==> src/rtl/ifetch_pkg.sv <==
// Shared definitions for the instruction fetch unit: FSM states and the opcode field.
package ifetch_pkg;

    typedef enum logic [1:0] {
        ST_FETCH = 2'd0,
        ST_HOLD  = 2'd1,
        ST_HALT  = 2'd2
    } state_t;

    localparam int         OPC_MSB         = 31;
    localparam int         OPC_LSB         = 28;
    localparam logic [3:0] HALT_OP_DEFAULT = 4'hF;

endpackage

==> src/rtl/ifetch_pc_reg.sv <==
// Next-fetch address register: reset to RESET_PC, redirect load, or sequential increment.
module ifetch_pc_reg #(
    parameter logic [15:0] RESET_PC = 16'h0000
) (
    input  logic        clk,
    input  logic        rst_f,
    input  logic        i_load,
    input  logic [15:0] i_load_addr,
    input  logic        i_inc,
    output logic [15:0] o_next_pc
);

    logic [15:0] r_next_pc;

    // Load wins over increment; the add wraps naturally at 16 bits.
    always_ff @(posedge clk or posedge rst_f) begin
        if (rst_f) begin
            r_next_pc <= RESET_PC;
        end else if (i_load) begin
            r_next_pc <= i_load_addr;
        end else if (i_inc) begin
            r_next_pc <= r_next_pc + 16'd1;
        end
    end

    assign o_next_pc = r_next_pc;

endmodule

==> src/rtl/ifetch.sv <==
// Instruction fetch unit: requests one word at a time, holds it in ir until the core takes it.
module ifetch
    import ifetch_pkg::*;
#(
    parameter logic [15:0] RESET_PC = 16'h0000,
    parameter logic [3:0]  HALT_OP  = HALT_OP_DEFAULT
) (
    input  logic        clk,
    input  logic        rst_f,
    output logic        mem_req,
    output logic [15:0] mem_addr,
    input  logic        mem_ack,
    input  logic [31:0] mem_rdata,
    output logic [31:0] ir,
    output logic        ir_valid,
    input  logic        ir_taken,
    input  logic        br_load,
    input  logic [15:0] br_addr,
    output logic [15:0] pc,
    output logic        halted,
    output logic [15:0] fetch_cnt
);

    state_t      r_state;
    state_t      w_state_nxt;
    logic        r_armed;
    logic        r_halt_pend;
    logic [31:0] r_ir;
    logic        r_ir_valid;
    logic [15:0] r_pc;
    logic        r_halted;
    logic [15:0] r_fetch_cnt;
    logic [15:0] w_next_pc;
    logic        w_accept;
    logic        w_take;

    // r_armed keeps the request low until the first edge after reset releases.
    assign w_accept = r_armed && (r_state == ST_FETCH) && mem_ack;
    assign w_take   = (r_state == ST_HOLD) && ir_taken;

    ifetch_pc_reg #(
        .RESET_PC (RESET_PC)
    ) u_pc_reg (
        .clk         (clk),
        .rst_f       (rst_f),
        .i_load      (w_take && br_load && !r_halt_pend),
        .i_load_addr (br_addr),
        .i_inc       (w_take && !br_load && !r_halt_pend),
        .o_next_pc   (w_next_pc)
    );

    always_ff @(posedge clk or posedge rst_f) begin
        if (rst_f) begin
            r_state <= ST_FETCH;
        end else begin
            r_state <= w_state_nxt;
        end
    end

    always_comb begin
        w_state_nxt = r_state;
        case (r_state)
            ST_FETCH: if (w_accept) w_state_nxt = ST_HOLD;
            ST_HOLD:  if (ir_taken) w_state_nxt = r_halt_pend ? ST_HALT : ST_FETCH;
            ST_HALT:  w_state_nxt = ST_HALT;
            default:  w_state_nxt = ST_FETCH;
        endcase
    end

    always_comb begin
        mem_req  = r_armed && (r_state == ST_FETCH);
        mem_addr = w_next_pc;
    end

    always_ff @(posedge clk or posedge rst_f) begin
        if (rst_f) begin
            r_armed     <= 1'b0;
            r_halt_pend <= 1'b0;
            r_ir        <= 32'd0;
            r_ir_valid  <= 1'b0;
            r_pc        <= RESET_PC;
            r_halted    <= 1'b0;
            r_fetch_cnt <= 16'd0;
        end else begin
            r_armed <= 1'b1;
            if (w_accept) begin
                r_ir        <= mem_rdata;
                r_pc        <= w_next_pc;
                r_ir_valid  <= 1'b1;
                r_fetch_cnt <= r_fetch_cnt + 16'd1;
                r_halt_pend <= (mem_rdata[OPC_MSB:OPC_LSB] == HALT_OP);
            end else if (w_take) begin
                r_ir_valid <= 1'b0;
                if (r_halt_pend) r_halted <= 1'b1;
            end
        end
    end

    assign ir        = r_ir;
    assign ir_valid  = r_ir_valid;
    assign pc        = r_pc;
    assign halted    = r_halted;
    assign fetch_cnt = r_fetch_cnt;

endmodule

==> config.mk <==
export PLATFORM = ihp-sg13g2
export DESIGN_NAME = ifetch
export DESIGN_NICKNAME = d
export VERILOG_FILES = /design/src/rtl/ifetch_pkg.sv /design/src/rtl/ifetch_pc_reg.sv /design/src/rtl/ifetch.sv
export SDC_FILE = /design/constraint.sdc
export NUM_CORES = 1
export LEC_CHECK = 0
export BUFFER_PORTS_ARGS = -buffer_cell sg13g2_buf_1
export CORE_ASPECT_RATIO = 1.25
export CORE_MARGIN = 24
export CORE_UTILIZATION = 41
export CTS_BUF_LIST = sg13g2_buf_8 sg13g2_buf_16
export CTS_CLUSTER_DIAMETER = 100
export DETAILED_ROUTE_END_ITERATION = 8
export PLACE_DENSITY = 0.67
export SLEW_MARGIN = 30
export SYNTH_ARGS = -nofsm -noshare
export SYNTH_HDL_FRONTEND = slang
export SYNTH_SLANG_ARGS = --single-unit
==> constraint.sdc <==
create_clock -name clk -period 3.3 [get_ports clk]
set_input_delay 0.66 -clock clk [delete_from_list [all_inputs] [get_ports clk]]
set_output_delay 0.66 -clock clk [all_outputs]
set_load 0.05 [all_outputs]
==> results.sh, run 1 <==
export IMPL_status="finished with violations"
export IMPL_violations="max-fanout violations"
export IMPL_post_route_period_util_pct=50.5
export IMPL_firstDrtPassIters=4
export IMPL_fin_worst_skew_ns=0.00379
export IMPL_finalCriticalPeriod_ns=1.67
export IMPL_antenna_left=0
export IMPL_hold_violations=0
export IMPL_synthCells=322
export IMPL_relSlewSlack_pct=80.9
export IMPL_dieArea_um2=32000
export IMPL_io_pins=136
export IMPL_yosys_register_bits=86
export IMPL_r2r_start="u_pc_reg.o_next_pc[1]"
export IMPL_io_buffers=135
export IMPL_max_freq_mhz=600
export IMPL_final_nets=542
export IMPL_drv_slew=0
export IMPL_grt_pass1_wl_um=21900
export IMPL_final_cell_mix="buf_1 (166), dfrbpq_1 (86), mux2_1 (47)"
export IMPL_irDropWorstVdd_v=0.00444
export IMPL_cts_tree="done"
export IMPL_reg2reg_depth=4
export IMPL_critical_path_max_stage_delay_ns=0.23
export IMPL_ctsHoldBuffers=0
export IMPL_end_kind="output pin"
export IMPL_worstHoldStart="fetch_cnt[15]"
export IMPL_antennaDiodeCount=0
export IMPL_clockBufferDepth=2
export IMPL_critPathMaxFanout=6
export IMPL_dp_hpwl_um=12100
export IMPL_worst_pin_slew_ns=0.479
export IMPL_reg2reg_to="u_pc_reg.o_next_pc[15]"
export IMPL_row_count=38
export IMPL_hold_ws_ns=0.279
export IMPL_p_total_mw=4.04
export IMPL_synth_area_per_cell_um2=21.8
export IMPL_cts_resized=0
export IMPL_drv_fanout=1
export IMPL_first_iter_violations=151
export IMPL_cts_root_buf="buf_8"
export IMPL_insertion_delay_ns=0.29
export IMPL_crit_required_ns=2.64
export IMPL_hold_class="reg -> reg"
export IMPL_grt_use_total_pct=6.29
export IMPL_wl_um=14700
export IMPL_holdPathStages=1
export IMPL_grt_setup_unrepaired="no"
export IMPL_viasPerCell=5.88
export IMPL_hold_end="fetch_cnt[15]"
export IMPL_ys_seq_area_share_pct=60.1
export IMPL_drive_gt1_share_pct=4.43
export IMPL_finalSetupTns_ns=0
export IMPL_grt_ovfl_total=0
export IMPL_grt_pass1_vias=3117
export IMPL_crit_path_start_kind="register"
export IMPL_crit_type="reg -> out"
export IMPL_antenna_found_initial=0
export IMPL_cts_setup_buffers=0
export IMPL_syn_num_nets=375
export IMPL_dieWidth_um=165
export IMPL_syn2layout_area_growth_pct=25.2
export IMPL_final_common_cell="buf_1"
export IMPL_p_leak_nw=555
export IMPL_drc=0
export IMPL_cts_sinks=86
export IMPL_fp_dieH_um=194
export IMPL_wl_per_cell_um=29.6
export IMPL_crit_slowest_cell="buf_1"
export IMPL_r2r_setup_slack_ns=1.81
export IMPL_fp_coreArea_um2=16800
export IMPL_cp_cell_sequence="or2_1, nor2_1, buf_1"
export IMPL_ys_types=31
export IMPL_start_util_pct=41.9
export IMPL_critPathArrivalTime_ns=1.01
export IMPL_setup_viol=0
export IMPL_gp_congestion=0.537
export IMPL_grt_max_degree=17
export IMPL_cts_reportedPaths_clkPinSlew_ns=0.03
export IMPL_synthTopCellsByArea="dfrbpq_1 (60%), mux2_1 (12%), xnor2_1 (2.9%)"
export IMPL_power_density_nw_per_um2=460
export IMPL_tap_cells=0
export IMPL_synth_top_cell_by_area="dfrbpq_1"
export IMPL_maxCapViolCount=0
export IMPL_h_tree_depth=4
export IMPL_synth_area_um2=7010
export IMPL_vias=2922
export IMPL_cts_made_buffers=17
export IMPL_synth_top_area_share_pct=60.1
export IMPL_yosys_warnings=1
[flip-flops by register name, indices dropped and copies added, names as in the netlist]
register	flops
fetch_cnt	16
halted	1
ir	32
ir_valid	1
pc	16
r_armed	1
r_halt_pend	1
r_state	2
u_pc_reg.o_next_pc	16
[synth_stat cells (all sizes together)]
master   n
a21oi    8
nand2   18
nand2b   6
nand3   12
xnor2   14
xor2     2
nor4     6
nor3     7
and2     3
or4      2
dfrbpq  86
nor2b    2
and4     3
nand3b   1
or2      4
o21ai   22
a21o     6
buf     18
and3     3
inv     12
nand4   13
nor2    14
tiehi    1
mux2    48
a22oi   11
[worst max path at each step]
stage / start / end / cells after the start
final: r_state[0] / mem_req / 3
after global routing: r_state[0] / mem_req / 3
after global placement: mem_ack / pc[0] / 6
after CTS: r_state[0] / mem_req / 3
after detailed placement: mem_ack / pc[0] / 6
after floorplan: rst_f / fetch_cnt[0] / 1
[cell families (layout without fill, tap and decap cells)]
logic type                Yosys count  count (layout)  share of synthesized area [%]
muxes                              48              48                           12.4
other                               1               1                          0.103
buffers and inverters              30             205                           4.40
AOI/OAI and AO/OA                  47              47                           6.67
DFF                                86              86                           60.1
xor gates and xnor gates           16              16                           3.31
and+or+nand+nor                    94              94                           13.0
[layout make-up]
type,instances,area [um^2]
multi-input combinational,205,2480
clock buffer,17,749
clock inverter,10,54.4
sequential,86,4210
inverter,12,65.3
tie,1,7.26
fill,922,7980
timing repair buffer,166,1200
[power breakdown]
part	internal, mW	switching (mW)
logic	0.275	0.750
registers	1.80	0.153
clock network	0.733	0.325
[metal layers]
metal   wire [um]  vias to the layer above  global-route usage (%)
Metal2       7970                     1322                    15.8
Metal4        125                        4                       0
Metal1          -                     1555                       -
Metal5          5                        -                       0
Metal3       6620                       41                    10.0
[stage by stage]
step / utilization, % / area (um^2) / setup slack (ns) / instances
6_report: 52.4 / 8780 / 1.63 / 497
5_1_grt: 52.4 / 8780 / 1.55 / 497
4_1_cts: 52.4 / 8780 / 1.60 / 497
3_5_place_dp: 47.6 / 7970 / 1.45 / 470
3_3_place_gp: 47.6 / 7970 / 1.46 / 470
2_1_floorplan: - / 7010 / 0.944 / 322
[worst max-delay path: cells and delay by family (launching register included)]
kind                   cells  cell delay, ns
buffers and inverters      1            0.23
flip-flops                 1            0.20
AND/OR/NAND/NOR            2            0.29
Note: power is estimated with default switching activity, not from simulation.
==> run 2: changes to the inputs <==
- PLACE_DENSITY: 0.67 -> 0.7
- clock period: 3.3 -> 1.3 ns (I/O delays scaled with it)
==> results.sh, run 2 (synthesized netlist as in run 1, its figures left out) <==
export IMPL_cpLargestDelayFamily="buffers and inverters"
export IMPL_drc=0
export IMPL_antenna_found_initial=0
export IMPL_finalCriticalPeriod_ns=1.20
export IMPL_cts_root_buf="buf_8"
export IMPL_worstHoldStart="mem_rdata[17]"
export IMPL_critPathMaxFanout=7
export IMPL_final_cell_mix="buf_1 (168), dfrbpq_1 (86), mux2_1 (47)"
export IMPL_end_kind="output pin"
export IMPL_grt_pass1_vias=3222
export IMPL_grt_use_total_pct=6.57
export IMPL_crit_slowest_cell="buf_1"
export IMPL_row_count=38
export IMPL_grt_max_degree=17
export IMPL_antennaDiodeCount=0
export IMPL_dp_hpwl_um=12500
export IMPL_firstDrtPassIters=4
export IMPL_fin_cells=513
export IMPL_holdPathStages=2
export IMPL_fin_worst_skew_ns=0.00338
export IMPL_start_util_pct=41.9
export IMPL_reg2reg_to="u_pc_reg.o_next_pc[13]"
export IMPL_post_route_period_util_pct=92.7
export IMPL_dp_worst_setup_slack_ns=0.0715
export IMPL_syn2layout_area_growth_pct=27.9
export IMPL_metal4WireLength_um=112
export IMPL_hold_end="ir[17]"
export IMPL_cts_tree="done"
export IMPL_wl_per_cell_um=29.7
export IMPL_grt_ovfl_total=0
export IMPL_worst_pin_slew_ns=0.249
export IMPL_power_density_nw_per_um2=1150
export IMPL_crit_type="reg -> out"
export IMPL_clockBufferDepth=2
export IMPL_critical_path_max_stage_delay_ns=0.24
export IMPL_final_common_cell="buf_1"
export IMPL_critPathArrivalTime_ns=0.94
export IMPL_cts_sinks=86
export IMPL_crit_required_ns=1.04
export IMPL_viasPerCell=5.68
export IMPL_wl_metal2_um=8510
export IMPL_setup_slack_ns=0.0952
export IMPL_cts_made_buffers=17
export IMPL_cts_reportedPaths_clkPinSlew_ns=0.03
export IMPL_largest_register_ffs=32
export IMPL_fp_coreArea_um2=16800
export IMPL_vias=2912
export IMPL_ctsHoldBuffers=0
export IMPL_relSlewSlack_pct=90.1
export IMPL_insertion_delay_ns=0.29
export IMPL_dp_cells=486
export IMPL_r2r_start="u_pc_reg.o_next_pc[2]"
export IMPL_fp_dieH_um=194
export IMPL_io_buffers=135
export IMPL_final_nets=558
export IMPL_antenna_left=0
export IMPL_irDropWorstVdd_v=0.0227
export IMPL_violations="max-fanout violations"
export IMPL_grt_pass1_wl_um=23100
export IMPL_fin_util_pct=53.5
export IMPL_hold_class="in -> reg"
export IMPL_cts_setup_buffers=0
export IMPL_hold_ws_ns=0.153
export IMPL_drive_gt1_share_pct=7.21
export IMPL_crit_top_cell="buf_1"
export IMPL_final_area_um2=8970
export IMPL_h_tree_depth=4
export IMPL_crit_path_start_kind="register"
export IMPL_wl_um=15300
export IMPL_finalSetupTns_ns=0
export IMPL_p_leak_nw=546
export IMPL_first_iter_violations=110
export IMPL_r2r_setup_slack_ns=0.1
export IMPL_cp_cell_sequence="buf_1, buf_1"
export IMPL_hold_violations=0
export IMPL_max_freq_mhz=830
export IMPL_worst_path_buf_inv=2
export IMPL_p_total_mw=10.4
export IMPL_drv_fanout=1
export IMPL_maxCapViolCount=0
export IMPL_gp_congestion=0.550
export IMPL_dpl_cell_area_um2=8160
export IMPL_setup_viol=0
export IMPL_grt_setup_unrepaired="no"
export IMPL_tap_cells=0
export IMPL_metal3RoutedLength_um=6640
export IMPL_dieWidth_um=165
export IMPL_status="finished with violations"
export IMPL_drv_slew=0
export IMPL_reg2reg_depth=5
export IMPL_io_pins=136
export IMPL_dieArea_um2=32000
-- run 2: area by class of cell --
| type | count | area, um^2 |
|---|---|---|
| tie | 1 | 7.26 |
| timing repair buffer | 182 | 1400 |
| sequential | 86 | 4210 |
| multi-input combinational | 205 | 2480 |
| clock inverter | 10 | 54.4 |
| inverter | 12 | 67.1 |
| clock buffer | 17 | 749 |
| fill | 911 | 7780 |
-- run 2: timing repair --
| item | CTS | global route |
|---|---|---|
| gates resized for setup | 0 | 1 |
| setup endpoints to repair | 0 | 1 |
| hold endpoints to repair | 0 | 0 |
-- run 2: report_power, final --
part | switching, mW | total (mW) | internal [mW]
logic | 2.02 | 2.77 | 0.756
clock network | 0.839 | 2.70 | 1.86
registers | 0.304 | 4.88 | 4.57
-- run 2: worst max path at each step --
stage / startpoint / to / slack, ns / cells past startpoint
after floorplan: u_pc_reg.o_next_pc[0] / u_pc_reg.o_next_pc[15] / 0.07 / 6
after global placement: ir_taken / u_pc_reg.o_next_pc[13] / 0.09 / 7
after detailed placement: ir_taken / u_pc_reg.o_next_pc[5] / 0.07 / 6
after CTS: r_state[0] / mem_req / 0.03 / 3
after global routing: r_state[0] / mem_req / 0.02 / 3
final: u_pc_reg.o_next_pc[3] / mem_addr[3] / 0.1 / 2
-- run 2: per-layer routing --
layer / vias up / global-route usage, % / part of all wire, %
Metal1: 1590 / - / -
Metal4: 0 / 0 / 0.73
Metal3: 31 / 10.1 / 43
Metal2: 1291 / 16.9 / 56
Metal5: - / 0 / 0
==> run 3: changes to the inputs <==
- CORE_UTILIZATION: 41 -> 46
- PLACE_DENSITY: 0.7 -> 0.77
==> results.sh, run 3 (synthesized netlist as in run 1, its figures left out) <==
export IMPL_fin_worst_skew_ns=0.00733
export IMPL_dpl_cell_area_um2=8160
export IMPL_final_area_um2=8970
export IMPL_hold_violations=0
export IMPL_cp_cell_sequence="or2_2, nor2_1, buf_4"
export IMPL_gp_congestion=0.554
export IMPL_fp_coreArea_um2=14600
export IMPL_relSlewSlack_pct=87.9
export IMPL_drc=0
export IMPL_start_util_pct=48.0
export IMPL_cts_root_buf="buf_8"
export IMPL_r2r_start="u_pc_reg.o_next_pc[8]"
export IMPL_cts_sinks=86
export IMPL_h_tree_depth=4
export IMPL_grt_setup_unrepaired="no"
export IMPL_dp_hpwl_um=12800
export IMPL_dieWidth_um=158
export IMPL_drv_fanout=1
export IMPL_critical_path_max_stage_delay_ns=0.20
export IMPL_worstHoldStart="ir_taken"
export IMPL_cts_tree="done"
export IMPL_grt_use_total_pct=7.28
export IMPL_clockBufferDepth=2
export IMPL_worst_pin_slew_ns=0.304
export IMPL_dp_cells=486
export IMPL_row_count=35
export IMPL_wl_metal2_um=9200
export IMPL_vias=3032
export IMPL_cpLargestDelayFamily="simple AND/OR/NAND/NOR gates"
export IMPL_firstDrtPassIters=4
export IMPL_cts_reportedPaths_clkPinSlew_ns=0.03
export IMPL_status="finished with violations"
export IMPL_grt_pass1_wl_um=23600
export IMPL_largest_register_ffs=32
export IMPL_fin_util_pct=61.4
export IMPL_startpoint="r_state[0]"
export IMPL_finalCriticalPeriod_ns=1.21
export IMPL_grt_pass1_vias=3158
export IMPL_antenna_found_initial=0
export IMPL_crit_required_ns=1.04
export IMPL_max_freq_mhz=828
export IMPL_io_buffers=135
export IMPL_syn2layout_area_growth_pct=27.9
export IMPL_fp_dieH_um=186
export IMPL_fin_cells=513
export IMPL_antennaDiodeCount=0
export IMPL_critPathArrivalTime_ns=0.95
export IMPL_final_common_cell="buf_1"
export IMPL_viasPerCell=5.91
export IMPL_ctsHoldBuffers=0
export IMPL_post_route_period_util_pct=92.9
export IMPL_dieArea_um2=29500
export IMPL_setup_viol=0
export IMPL_first_iter_violations=152
export IMPL_critPathMaxFanout=6
export IMPL_metal4WireLength_um=313
export IMPL_grt_max_degree=17
export IMPL_antenna_left=0
export IMPL_hold_ws_ns=0.147
export IMPL_metal3RoutedLength_um=6190
export IMPL_wl_um=15700
export IMPL_irDropWorstVdd_v=0.0214
export IMPL_power_density_nw_per_um2=1160
export IMPL_hold_class="in -> reg"
export IMPL_wl_per_cell_um=30.6
export IMPL_p_leak_nw=412
export IMPL_insertion_delay_ns=0.29
export IMPL_crit_type="reg -> out"
export IMPL_tap_cells=0
export IMPL_top_layer_used="Metal4"
export IMPL_final_nets=558
export IMPL_crit_slowest_cell="dfrbpq_1"
export IMPL_maxCapViolCount=0
export IMPL_drv_slew=0
export IMPL_end_kind="output pin"
export IMPL_final_cell_mix="buf_1 (167), dfrbpq_1 (86), mux2_1 (47)"
export IMPL_finalSetupTns_ns=0
export IMPL_worst_path_buf_inv=1
export IMPL_io_pins=136
export IMPL_cts_made_buffers=17
export IMPL_drive_gt1_share_pct=7.60
export IMPL_grt_ovfl_total=0
export IMPL_crit_path_start_kind="register"
export IMPL_violations="max-fanout violations"
-- run 3: through the flow --
| stage | setup WS, ns | power [mW] |
|---|---|---|
| 2_1_floorplan | 0.0678 | 6.93 |
| 3_3_place_gp | 0.139 | 7.66 |
| 3_5_place_dp | 0.0988 | 7.73 |
| 4_1_cts | 0.00209 | 10.5 |
| 5_1_grt | 0.0165 | 10.8 |
| 6_report | 0.0922 | 10.4 |
-- run 3: final timing paths --
| kind | endpoint | slack [ns] | depth (start not counted) |
|---|---|---|---|
| worst max-delay path | mem_req | 0.09 | 3 |
| worst min-delay path | r_state[0] | 0.15 | 2 |
| worst max register to register | u_pc_reg.o_next_pc[15] | 0.09 | 4 |
| worst min register to register | halted | 0.28 | 1 |
| max in group asynchronous | ir[26] | 0.65 | 4 |
| min in group asynchronous | ir[11] | 0.24 | 2 |
-- run 3: power breakdown --
group / switching, mW / internal, mW / total, mW
clock network: 0.815 / 1.86 / 2.68
registers: 0.352 / 4.57 / 4.92
logic: 2.01 / 0.753 / 2.76
total: 3.18 / 7.19 / 10.4
-- run 3: metal layers --
layer   up-vias  global-route usage [%]
Metal5        -                       0
Metal4        0                  0.0155
Metal3       53                    10.3
Metal2     1388                    20.1
Metal1     1591                       -
-- run 3: what timing repair did --
item | 4_1_cts | 5_1_grt
setup buffers | 0 | 0
setup endpoints to repair | 0 | 1
gates resized for setup | 0 | 3
-- run 3: layout make-up --
| type | instances | area (um^2) |
|---|---|---|
| fill | 752 | 5640 |
| sequential | 86 | 4210 |
| multi-input combinational | 205 | 2490 |
| timing repair buffer | 182 | 1390 |
| clock buffer | 17 | 749 |
| inverter | 12 | 67.1 |
| clock inverter | 10 | 54.4 |
| tie | 1 | 7.26 |
